**src/rtl/result_pkg.sv**
```systemverilog
// Shared types and defaults for the result readout block: FSM state encoding,
// default address/data widths and the supported memory read-latency range.
package result_pkg;

   localparam int AW_DEF      = 8;
   localparam int DW_DEF      = 8;
   localparam int MEM_LAT_MIN = 1;
   localparam int MEM_LAT_MAX = 4;

   typedef enum logic [2:0] {
      IDLE,
      RD,
      WAIT,
      OUT,
      FIN
   } state_t;

endpackage

```
**src/rtl/result_cksum.sv**
```systemverilog
// Running modulo-2^DW sum of the words streamed out of result_reader.
// Cleared when a burst is accepted; only built with RESULT_READER_CKSUM_EN.
module result_cksum #(
   parameter int DW = 8
) (
   input  logic          clk,
   input  logic          rst_n,
   input  logic          clear,
   input  logic          add,
   input  logic [DW-1:0] data,
   output logic [DW-1:0] sum
);

   always_ff @(posedge clk or negedge rst_n) begin
      if (!rst_n)
         sum <= '0;
      else if (clear)
         sum <= '0;
      else if (add)
         sum <= sum + data;
   end

endmodule

```
**src/rtl/result_reader.sv**
```systemverilog
// Reads count words from a result memory starting at base_addr and streams them
// out over a valid/ready port. Optional checksum output: RESULT_READER_CKSUM_EN.
// MEM_LAT must lie in result_pkg::MEM_LAT_MIN..MEM_LAT_MAX.
module result_reader
   import result_pkg::*;
#(
   parameter int AW      = AW_DEF,
   parameter int DW      = DW_DEF,
   parameter int MEM_LAT = 1
) (
   input  logic          clk,
   input  logic          rst_n,
   input  logic          start,
   input  logic [AW-1:0] base_addr,
   input  logic [AW-1:0] count,
   output logic          mem_re,
   output logic [AW-1:0] mem_addr,
   input  logic [DW-1:0] mem_rdata,
   output logic [DW-1:0] out_data,
   output logic          out_valid,
   input  logic          out_ready,
   output logic          busy,
   output logic          done
`ifdef RESULT_READER_CKSUM_EN
   ,
   output logic [DW-1:0] checksum
`endif
);

   state_t        state, state_nxt;
   logic [AW-1:0] rem;
   logic [2:0]    lat_cnt;
   logic          accept;
   logic          xfer;
   logic          last_lat;

   assign accept   = (state == IDLE) && start;
   assign xfer     = (state == OUT) && out_ready;
   assign last_lat = (lat_cnt == 3'(MEM_LAT - 1));

   assign mem_re    = (state == RD);
   assign out_valid = (state == OUT);
   assign busy      = (state != IDLE);
   assign done      = (state == FIN);

   always_ff @(posedge clk or negedge rst_n) begin
      if (!rst_n)
         state <= IDLE;
      else
         state <= state_nxt;
   end

   always_comb begin
      // NOTE: default first so every path assigns state_nxt and no latch is inferred.
      state_nxt = state;
      case (state)
         IDLE:    if (start) state_nxt = (count != '0) ? RD : FIN;
         RD:      state_nxt = WAIT;
         WAIT:    if (last_lat) state_nxt = OUT;
         OUT:     if (out_ready) state_nxt = (rem == AW'(1)) ? FIN : RD;
         FIN:     state_nxt = IDLE;
         default: state_nxt = IDLE;
      endcase
   end

   // mem_addr doubles as the current address; it only moves when another read
   // will follow, so it holds its last value outside RD.
   always_ff @(posedge clk or negedge rst_n) begin
      if (!rst_n) begin
         // NOTE: non-blocking assignments keep all registers updating from pre-edge values.
         mem_addr <= '0;
         rem      <= '0;
         lat_cnt  <= '0;
         out_data <= '0;
      end else begin
         if (accept && count != '0) begin
            mem_addr <= base_addr;
            rem      <= count;
         end
         if (state == RD)
            lat_cnt <= '0;
         if (state == WAIT) begin
            lat_cnt <= lat_cnt + 3'd1;
            if (last_lat)
               out_data <= mem_rdata;
         end
         if (xfer) begin
            rem <= rem - AW'(1);
            if (rem != AW'(1))
               mem_addr <= mem_addr + AW'(1);
         end
      end
   end

`ifdef RESULT_READER_CKSUM_EN
   result_cksum #(.DW(DW)) u_cksum (
      .clk   (clk),
      .rst_n (rst_n),
      .clear (accept),
      .add   (xfer),
      .data  (out_data),
      .sum   (checksum)
   );
`endif

endmodule

```
**config.mk**
```make
export PLATFORM = ihp-sg13g2
export DESIGN_NAME = result_reader
export DESIGN_NICKNAME = d
export VERILOG_FILES = /design/src/rtl/result_pkg.sv /design/src/rtl/result_cksum.sv /design/src/rtl/result_reader.sv
export SDC_FILE = /design/constraint.sdc
export NUM_CORES = 1
export LEC_CHECK = 0
export ABC_AREA = 0
export ABC_CLOCK_PERIOD_IN_PS = 2200
export BUFFER_PORTS_ARGS = -buffer_cell sg13g2_buf_2
export CAP_MARGIN = 10
export CORE_UTILIZATION = 58
export DETAILED_ROUTE_END_ITERATION = 16
export GPL_TIMING_DRIVEN = 0
export PLACE_DENSITY = 0.95
export RECOVER_POWER = 50
export SLEW_MARGIN = 20
export SYNTH_ARGS = -nofsm -noshare
export SYNTH_HDL_FRONTEND = slang
export SYNTH_SLANG_ARGS = --single-unit
```
**constraint.sdc**
```tcl
create_clock -name clk -period 2.2 [get_ports clk]
set_input_delay 0.44 -clock clk [delete_from_list [all_inputs] [get_ports clk]]
set_output_delay 0.44 -clock clk [all_outputs]
set_load 0.005 [all_outputs]
```
==> results of run 1 <==
[power groups by stage]
stage          Combinational (mW)  Clock (mW)  Sequential, mW
2_1_floorplan               0.450           0            1.17
3_3_place_gp                0.665           0            1.19
3_5_place_dp                0.711           0            1.20
4_1_cts                     0.715       0.287            1.20
5_1_grt                     0.773       0.313            1.22
6_report                    0.692       0.285            1.19
[worst max-delay path by stage]
stage                         startpoint                  to  slack (ns)  depth (start not counted)
floorplan                       count[3]  rem[4]$_DFFE_PN0P_        0.88                          6
detailed placement              count[6]  rem[7]$_DFFE_PN0P_        0.47                          8
global placement                count[6]  rem[5]$_DFFE_PN0P_        0.65                          7
finish              state[0]$_DFFE_PN0P_                done        0.53                          7
CTS                 state[0]$_DFFE_PN0P_                done        0.53                          7
global route        state[0]$_DFFE_PN0P_                done        0.39                          7
[through the flow]
stage,instance area (sq um),hold WS [ns],cells
after floorplan,3080,0.271,190
after detailed placement,3580,0.306,248
after global placement,3500,0.291,237
final,3700,0.312,259
after global routing,3700,0.332,259
after CTS,3720,0.316,259
[logic make-up after synthesis]
kind of cell           Yosys count  synth area share [%]
flip-flops                      30                  47.8
buffers and inverters           27                  5.90
XOR/XNOR                         1                 0.472
AND/OR/NAND/NOR                 71                  22.2
multiplexers                    13                  7.67
AO/OA/AOI/OAI                   48                  16.0
[worst reg2reg max path: stages (launching register included)]
cell and delay (ns):
dfrbpq_1 0.18, buf_2 0.08, buf_1 0.14, or3_1 0.20, a21oi_2 0.11, and2_1 0.12, buf_4 0.11, buf_4 0.10
buf_1 0.17, nand2_1 0.09, o21ai_1 0.05
[metal layers]
layer,share of wire (%),vias to the layer above,routed length (microns),GRT usage [%]
Metal1,-,833,-,-
Metal2,54,691,3360,21.0
Metal3,41,64,2520,11.2
Metal4,4.8,0,298,0.339
Metal5,0,-,0,0
[cell usage after synthesis, drive strengths merged (4+ instances only)]
cell type,number
nand3,6
nand2b,4
o21ai,19
nor4,5
a21oi,16
nor2b,4
or3,4
nand2,12
mux2,13
a221oi,7
a22oi,5
inv,18
nor2,14
dfrbpq,30
nor3,11
buf,9
[state kept, by name (all words and copies together) (netlist names)]
name	flops
lat_cnt	3
mem_addr	8
out_data	8
rem	8
state	3
[cells in the final DEF, fill, tap and decap left out, types with 2 or more instances in the layout]
master	n
or3_1	3
nor4_1	3
nor2_1	13
o21ai_1	19
a221oi_1	7
nor4_2	2
and3_1	3
inv_1	20
a22oi_1	5
nand2_1	11
nor3_1	11
nand3_1	6
buf_1	27
dfrbpq_1	30
buf_2	38
a21oi_1	15
buf_4	11
nor2b_1	3
nand2b_1	4
and2_1	3
mux2_1	13
[layout make-up]
cell class                 instances  area [sq um]  area share [%]
buffer                             9          83.5            2.25
multi-input combinational        133          1420            38.5
clock inverter                     2          10.9           0.294
clock buffer                       9           131            3.53
sequential                        30          1470            39.7
timing repair buffer              58           486            13.1
inverter                          18          98.0            2.65
==> metrics.csv, run 1 <==
metric;value;unit
taps;0;
gr-usage-all-layers;7.84;%
place.gp.congestion;0.476;
drv_slew;0;
cts_root_buf;buf_4;
synthTopCellsByArea;dfrbpq_1 48%, mux2_1 7.7%, o21ai_1 5.6%;
viasPerCell;6.13;
grt_pass1_vias;1604;
fmax;597;MHz
finalHoldViolCount;0;
ir_worst_vdd;2700;uV
die-area;0.0116;sq mm
yosys.area.top_type;dfrbpq_1;
reg2reg_slack;0.73;ns
fin_skew;0.00667;ns
fin_util;75.1;%
worstPathRequired;1.76;ns
hold_end;rem[3]$_DFFE_PN0P_;
path_class;reg2out;
cts_buffer_depth;2;
drive_gt1_share;22.0;%
cpLargestDelayFamily;buffers and inverters;
crit_path_end_kind;output port;
grt_pass1_wl;9880;microns
ys_seq_area_share;47.8;%
slowest_delay;0.17;ns
rows;18;
status;complete, no violations;
setup_viol;0;
p_int;1.56;mW
fp.dieH;108;microns
synth_cells;190;
path_buf_inv;5;
clkTransAtPathRegs;0.04;ns
wirelength;6170;microns
rr_endpoint;mem_addr[2]$_DFF_PN0_;
seqPwrFrac;55.0;%
p_leak;99.8;nW
p_total;2.17;mW
cts_resized;0;
post-place-ws;0.473;ns
yosys_most_used_dff;dfrbpq_1;
synth_warnings;1;
ys_ff_latch;30;
ctsHtreeMaxLevel;3;
cts_hold_buf;0;
clock_latency;0.22;ns
num_io_pins;48;
cts.sinks;30;
hold_start;rem[3]$_DFFE_PN0P_;
drtIter0Drc;104;
worst_ep_arrival_time;1.23;ns
die_w;108;microns
clkPwrFrac;13.1;%
initial_core_util;62.4;%
syn_to_final_growth;20.4;%
cpMostUsedCell;buf_1;
dp_hpwl;4840;microns
cts_tree;built;
gr-total-overflow;0;
drc;0;
period_minus_slack;1.67;ns
p_comb_share;31.9;%
min_path_type;reg2reg;
core_area;0.00493;sq mm
rsz0062_at_grt;no;
syn_nets;218;
antenna_found_initial;0;
cp_slowest_cell;dfrbpq_1;
drv_fanout;0;
rr_worst_depth;10;
maxCapViolCount;0;
slew_headroom;79.8;%
cts_setup_buffers;0;
worstPathMaxFanout;8;
numPortBuffers;47;
fin_nets;287;
routedWlPerCell;23.8;microns
fill_cells;225;
yosysUniqueCellTypes;33;
n_antenna_cell;0;
syn_area_per_cell;16.2;sq um
firstDrtPassIters;4;
switching_share;27.9;%
num_vias;1588;
min_period_over_period;76.1;%
crit_chain;buf_1 > buf_1 > buf_1 > buf_1 > nor2_1 > and2_1 > buf_2;
p_switching;0.606;mW
antenna_left;0;
cts_made_buffers;9;
min_path_cells;2;
worstMarginPinSlew;0.506;ns
finalWorstSetupSlack;0.525;ns
reg2reg_from;state[1]$_DFFE_PN0P_;
fin_setup_tns;0;ns
synth_top_area_share;47.8;%
power_density;586;mW/mm^2
syn_area;0.00308;sq mm
grt_max_degree;9;
start_kind;register;
No activity file was read; power rests on OpenSTA's default activity.
==> run 2: changes to the inputs <==
Settings changed: ABC_AREA 0 to 1, ABC_CLOCK_PERIOD_IN_PS 2200 to 1700, CORE_UTILIZATION 58 to 53, PLACE_DENSITY 0.95 to 0.89.
Clock period 2.2 ns to 1.7 ns, I/O delays scaled along.
==> run 2 against run 1 <==
Worst hold slack worse by 0.011 ns. Synthesized cell count is 3.2% higher. Non-clock buffer count down 8. Power is 31% higher. Clock skew barely moved. Design area down 4.0%.
==> metrics.csv, run 2 <==
metric;value;unit;change
reg2reg_slack;0.33;ns;-0.40 ns
initial_core_util;55.4;%;-7.0 points
crit_path_end_kind;register;;
gr-usage-all-layers;7.19;%;-0.65 points
num_io_pins;48;;unchanged
hold_end;rem[6]$_DFFE_PN0P_;;
clkTransAtPathRegs;0.04;ns;about the same
rows;19;;+1
fin_skew;0.00636;ns;-0.000310 ns
rsz0062_at_grt;no;;
post-place-ws;0.286;ns;-0.187 ns
fp.dieH;109;microns;+1.6%
min_period_over_period;80.4;%;
path_class;reg2reg;;
power_density;802;mW/mm^2;+37%
period_minus_slack;1.37;ns;
cts.sinks;30;;unchanged
hold_start;rem[6]$_DFFE_PN0P_;;
setup_viol;0;;unchanged
syn_to_final_growth;20.9;%;
slew_headroom;89.4;%;+9.6 points
drv_fanout;0;;unchanged
viasPerCell;5.60;;-8.6%
layout_commonest_cell;buf_2;;
start_kind;register;;
worst_ep_arrival_time;1.46;ns;+0.23 ns
n_antenna_cell;0;;unchanged
final_cell_mix;35 x buf_2, 30 x nand2_1, 30 x dfrbpq_1;;
core_area;0.00531;sq mm;+7.7%
yosysUniqueCellTypes;24;;-27%
worstMarginPinSlew;0.267;ns;-0.240 ns
grt_max_degree;9;;unchanged
cts_tree;built;;
worstPathRequired;1.79;ns;+0.03 ns
wl_metal2;3390;microns;+1.1%
dp.cells;253;;+2.0%
yosys.area.top_type;dfrbpq_1;;
syn_area;0.00294;sq mm;-4.4%
drv_slew;0;;unchanged
final_cell_area;0.00356;sq mm;-4.0%
worstPathMaxFanout;8;;unchanged
hold_ws;0.301;ns;-0.0112 ns
routedWlPerCell;22.2;microns;-6.9%
fin_cells;264;;+1.9%
die-area;0.0120;sq mm;+3.1%
reg2reg_from;state[0]$_DFFE_PN0P_;;
ys_top_cells_by_count;30 x dfrbpq_1, 30 x nand2_1, 23 x nor2_1;;
drc;0;;unchanged
antenna_found_initial;0;;unchanged
cts_root_buf;buf_4;;
placed_area;0.00344;sq mm;-4.0%
rr_endpoint;mem_addr[6]$_DFF_PN0_;;
antenna_left;0;;unchanged
status;complete, no violations;;
ys_ff_latch;30;;unchanged
p_total;2.85;mW;+31%
cts_hold_buf;0;;unchanged
fmax;731;MHz;
drtIter0Drc;140;;+35%
grt_pass1_vias;1472;;-8.2%
cts_resized;0;;unchanged
syn_area_per_cell;15.0;sq um;-7.3%
synth_warnings;1;;unchanged
synth_cells;196;;+3.2%
die_w;109;microns;+1.6%
synthTopCellsByArea;dfrbpq_1 50%, nand2_1 7.4%, nor2_1 5.7%;;
grt_pass1_wl;9420;microns;-4.7%
fin_util;67.0;%;-8.1 points
wirelength;5860;microns;-5.1%
rr_worst_depth;11;;+1
gr-total-overflow;0;;unchanged
place.gp.congestion;0.508;;+6.6%
maxCapViolCount;0;;unchanged
min_path_type;reg2reg;;
synth_top_area_share;50.0;%;+2.2 points
fin_setup_tns;0;ns;unchanged
min_path_cells;2;;unchanged
taps;0;;unchanged
ys_seq_area_share;50.0;%;+2.2 points
p_leak;129;nW;+29%
largestRegisters;mem_addr: 8 flops, out_data: 8 flops, rem: 8 flops;;
fin_nets;292;;+1.7%
ir_worst_vdd;4080;uV;+51%
finalWorstSetupSlack;0.333;ns;-0.192 ns
cts_made_buffers;9;;unchanged
firstDrtPassIters;4;;unchanged
num_vias;1479;;-6.9%
numPortBuffers;47;;unchanged
finalHoldViolCount;0;;unchanged
yosys_most_used_dff;dfrbpq_1;;
cts_buffer_depth;2;;unchanged
cts_setup_buffers;0;;unchanged
routed-wl-metal3;2350;microns;-6.7%
ctsHtreeMaxLevel;3;;unchanged
clock_latency;0.22;ns;about the same
drive_gt1_share;21.6;%;-0.42 points
syn_nets;224;;+2.8%
dp_hpwl;4660;microns;-3.8%
wl_metal4;111;microns;-63%
-- run 2: cell count changes after synthesis, moves of 3 or more --
cell      previous run  this run
or3_1                3         0
o21ai_1             19        11
nor2_1              13        23
a221oi_1             7         0
buf_1                5         0
nand2_1             11        30
a21oi_1             15        12
nand3_1              6        16
nor4_1               3         0
nor2b_1              3         6
mux2_1              13         8
-- run 2: worst max path at each step --
stage / from / endpoint / slack, ns
floorplan: count[4] / rem[7]$_DFFE_PN0P_ / 0.65
global placement: count[2] / rem[6]$_DFFE_PN0P_ / 0.41
detailed placement: count[2] / rem[7]$_DFFE_PN0P_ / 0.29
CTS: state[0]$_DFFE_PN0P_ / mem_addr[6]$_DFF_PN0_ / 0.34
global route: state[0]$_DFFE_PN0P_ / mem_addr[6]$_DFF_PN0_ / 0.21
finish: state[0]$_DFFE_PN0P_ / mem_addr[6]$_DFF_PN0_ / 0.33
-- run 2: metal layers --
layer	global-route usage (%)	share of wire (%)	vias up
Metal1	-	-	810
Metal2	20.5	58	646
Metal3	9.74	40	23
Metal4	0	1.9	0
Metal5	0	0	-
-- run 2: layout make-up --
cell class	instances	area, sq um
Clock inverter	2	10.9
Sequential cell	30	1470
Inverter	23	140
Timing Repair Buffer	57	474
Fill cell	283	1750
Clock buffer	9	131
Multi-Input combinational cell	141	1310
Buffer	2	18.1
-- run 2: where the power goes --
group | total [mW] | internal, mW | switching [mW]
registers | 1.58 | 1.41 | 0.169
logic | 0.904 | 0.420 | 0.485
clock network | 0.368 | 0.197 | 0.172
total | 2.85 | 2.03 | 0.825
-- run 2: critical path, cell delays in order (launching register included) --
cell and delay (ns):
dfrbpq_1 0.24, inv_4 0.04, nor2_2 0.06, nand2_2 0.09, inv_4 0.04, nand2_2 0.05
buf_1 0.15, nor2_2 0.10, buf_1 0.20, nor2_2 0.15, nand2_1 0.06, nand3_1 0.07
-- run 2: kinds of logic after synthesis --
kind of cell	Yosys count	share of synthesized area [%]
AOI/OAI and AO/OA	29	9.43
xor gates and xnor gates	2	0.987
muxes	8	4.94
and+or+nand+nor	102	29.3
DFF	30	50.0
buffers and inverters	25	5.37
==> run 3: changes to the inputs <==
Settings changed: ABC_AREA 1 to 0, ABC_CLOCK_PERIOD_IN_PS 1700 to 1300, CORE_UTILIZATION 53 to 54, PLACE_DENSITY 0.89 to 0.9.
Clock period 1.7 ns to 1.3 ns, I/O delays scaled along.
==> run 3 against run 2 <==
Core utilization grew 7.3 points. Maximum frequency grew 9.8%. Sequential cell count is the same. Final cell count grew 6.1%. Worst hold slack lost 0.095 ns. Combinational power grew 55%. Clock skew shrank 0.0018 ns. Sequential power grew 28%. Sequential share of layout area shrank 4.5 points. Largest power group unchanged.
==> metrics.csv, run 3 (synthesized netlist as in run 1, its figures left out) <==
metric;value;unit;change
min_period_over_period;95.8;%;+15 points
crit_path_end_kind;register;;
n_antenna_cell;0;;unchanged
maxCapViolCount;0;;unchanged
worstMarginPinSlew;0.267;ns;+0.000308 ns
numPortBuffers;47;;unchanged
cts_root_buf;buf_4;;
wirelength;6620;microns;+13%
finalHoldViolCount;0;;unchanged
final_cell_area;0.00400;sq mm;+12%
die-area;0.0122;sq mm;+1.8%
cts_made_buffers;9;;unchanged
gr-total-overflow;0;;unchanged
antenna_left;0;;unchanged
cts_hold_buf;0;;unchanged
fin_setup_tns;0;ns;unchanged
fin_util;74.3;%;+7.3 points
register_area;0.00147;sq mm;+0.12%
drv_slew;0;;unchanged
drc;0;;unchanged
post-place-ws;-0.295;ns;-0.580 ns
gr-usage-all-layers;7.81;%;+0.63 points
placed_area;0.00358;sq mm;+4.1%
min_path_type;in2reg;;
cts_buffer_depth;2;;unchanged
place.gp.congestion;0.493;;-2.9%
start_kind;register;;
p_leak;113;nW;-13%
clkTransAtPathRegs;0.04;ns;about the same
worstPathMaxFanout;6;;-2
fp.dieH;110;microns;+0.89%
final_cell_mix;46 x buf_1, 34 x buf_2, 29 x dfrbpq_1;;
wl_metal4;274;microns;+150%
path_class;reg2reg;;
grt_max_degree;9;;unchanged
num_io_pins;48;;unchanged
num_vias;1704;;+15%
fin_skew;0.00452;ns;-0.00184 ns
fill_cells;250;;-12%
drv_fanout;0;;unchanged
finalWorstSetupSlack;0.0551;ns;-0.278 ns
drtIter0Drc;163;;+16%
dp_hpwl;4770;microns;+2.3%
grt_pass1_wl;10400;microns;+11%
firstDrtPassIters;4;;unchanged
rows;19;;unchanged
cts_tree;built;;
taps;0;;unchanged
antenna_found_initial;0;;unchanged
reg2reg_slack;0.06;ns;-0.28 ns
core_area;0.00538;sq mm;+1.3%
period_minus_slack;1.24;ns;-0.122 ns
cts.sinks;30;;unchanged
initial_core_util;57.2;%;+1.8 points
worstPathRequired;1.38;ns;-0.41 ns
largestRegisters;mem_addr: 8 flops, out_data: 8 flops, rem: 8 flops;;
multiInputGateArea;0.00144;sq mm;+9.7%
routed-wl-metal3;2780;microns;+18%
clock_latency;0.22;ns;about the same
setup_viol;0;;unchanged
die_w;110;microns;+0.89%
worst_ep_arrival_time;1.32;ns;-0.14 ns
drive_gt1_share;22.5;%;+0.91 points
ctsHtreeMaxLevel;3;;unchanged
viasPerCell;6.09;;+8.6%
routedWlPerCell;23.6;microns;+6.5%
fin_nets;308;;+5.5%
slew_headroom;89.3;%;about the same
grt_pass1_vias;1692;;+15%
syn_to_final_growth;29.9;%;
status;complete, no violations;;
fmax;803;MHz;+9.8%
ir_worst_vdd;11000;uV;+170%
layout_commonest_cell;buf_1;;
wl_metal2;3550;microns;+4.7%
power_density;977;mW/mm^2;+22%
[run 3: worst max-delay path, cell delays in order, from the launching register on]
cell and delay (ns):
dfrbpq_2 0.19, buf_8 0.08, buf_16 0.07, or3_1 0.16, a21oi_2 0.09, buf_1 0.09, nand2_2 0.12, mux2_1 0.15
a221oi_1 0.14
[run 3: worst paths after layout]
path | to | depth (start not counted) | startpoint
min | mem_addr[2]$_DFF_PN0_ | 3 | base_addr[2]
max in group asynchronous | out_data[2]$_DFFE_PN0P_ | 4 | rst_n
min reg2reg | mem_addr[7]$_DFF_PN0_ | 2 | mem_addr[7]$_DFF_PN0_
min in group asynchronous | out_data[5]$_DFFE_PN0P_ | 2 | rst_n
max reg2reg | mem_addr[1]$_DFF_PN0_ | 8 | state[1]$_DFFE_PN0P_
max | mem_addr[1]$_DFF_PN0_ | 8 | state[1]$_DFFE_PN0P_
[run 3: area by class of cell]
type | instances | area share, %
repair buffers | 81 | 18.8
inverters | 18 | 2.45
clock inverters | 2 | 0.272
flip-flops and latches | 30 | 36.8
plain buffers | 7 | 2.36
clock buffers | 9 | 3.27
multi-input cells | 133 | 36.1
[run 3: what timing repair did]
item | 4_1_cts | 5_1_grt
setup buffers | 6 | 17
pin swaps | 5 | 4
gates resized for setup | 9 | 10
endpoints found under the hold margin | 0 | 0
endpoints found under the setup margin | 18 | 10
[run 3: power by group]
| part | switching, mW | internal, mW |
|---|---|---|
| logic | 0.634 | 0.763 |
| clock network | 0.220 | 0.257 |
| registers | 0.222 | 1.81 |
[run 3: through the flow]
step / hold WS, ns / cells / total power [mW]
floorplan: 0.271 / 190 / 2.74
global placement: 0.292 / 237 / 3.15
detailed placement: 0.298 / 248 / 3.22
CTS: 0.198 / 265 / 3.79
global route: 0.186 / 280 / 4.15
finish: 0.206 / 280 / 3.90
[run 3: per-layer routing]
metal	global-route usage [%]	part of all wire (%)	up-vias
Metal5	0	0.076	-
Metal4	0.119	4.1	3
Metal3	11.4	42	68
Metal2	21.1	54	756
Metal1	-	-	877
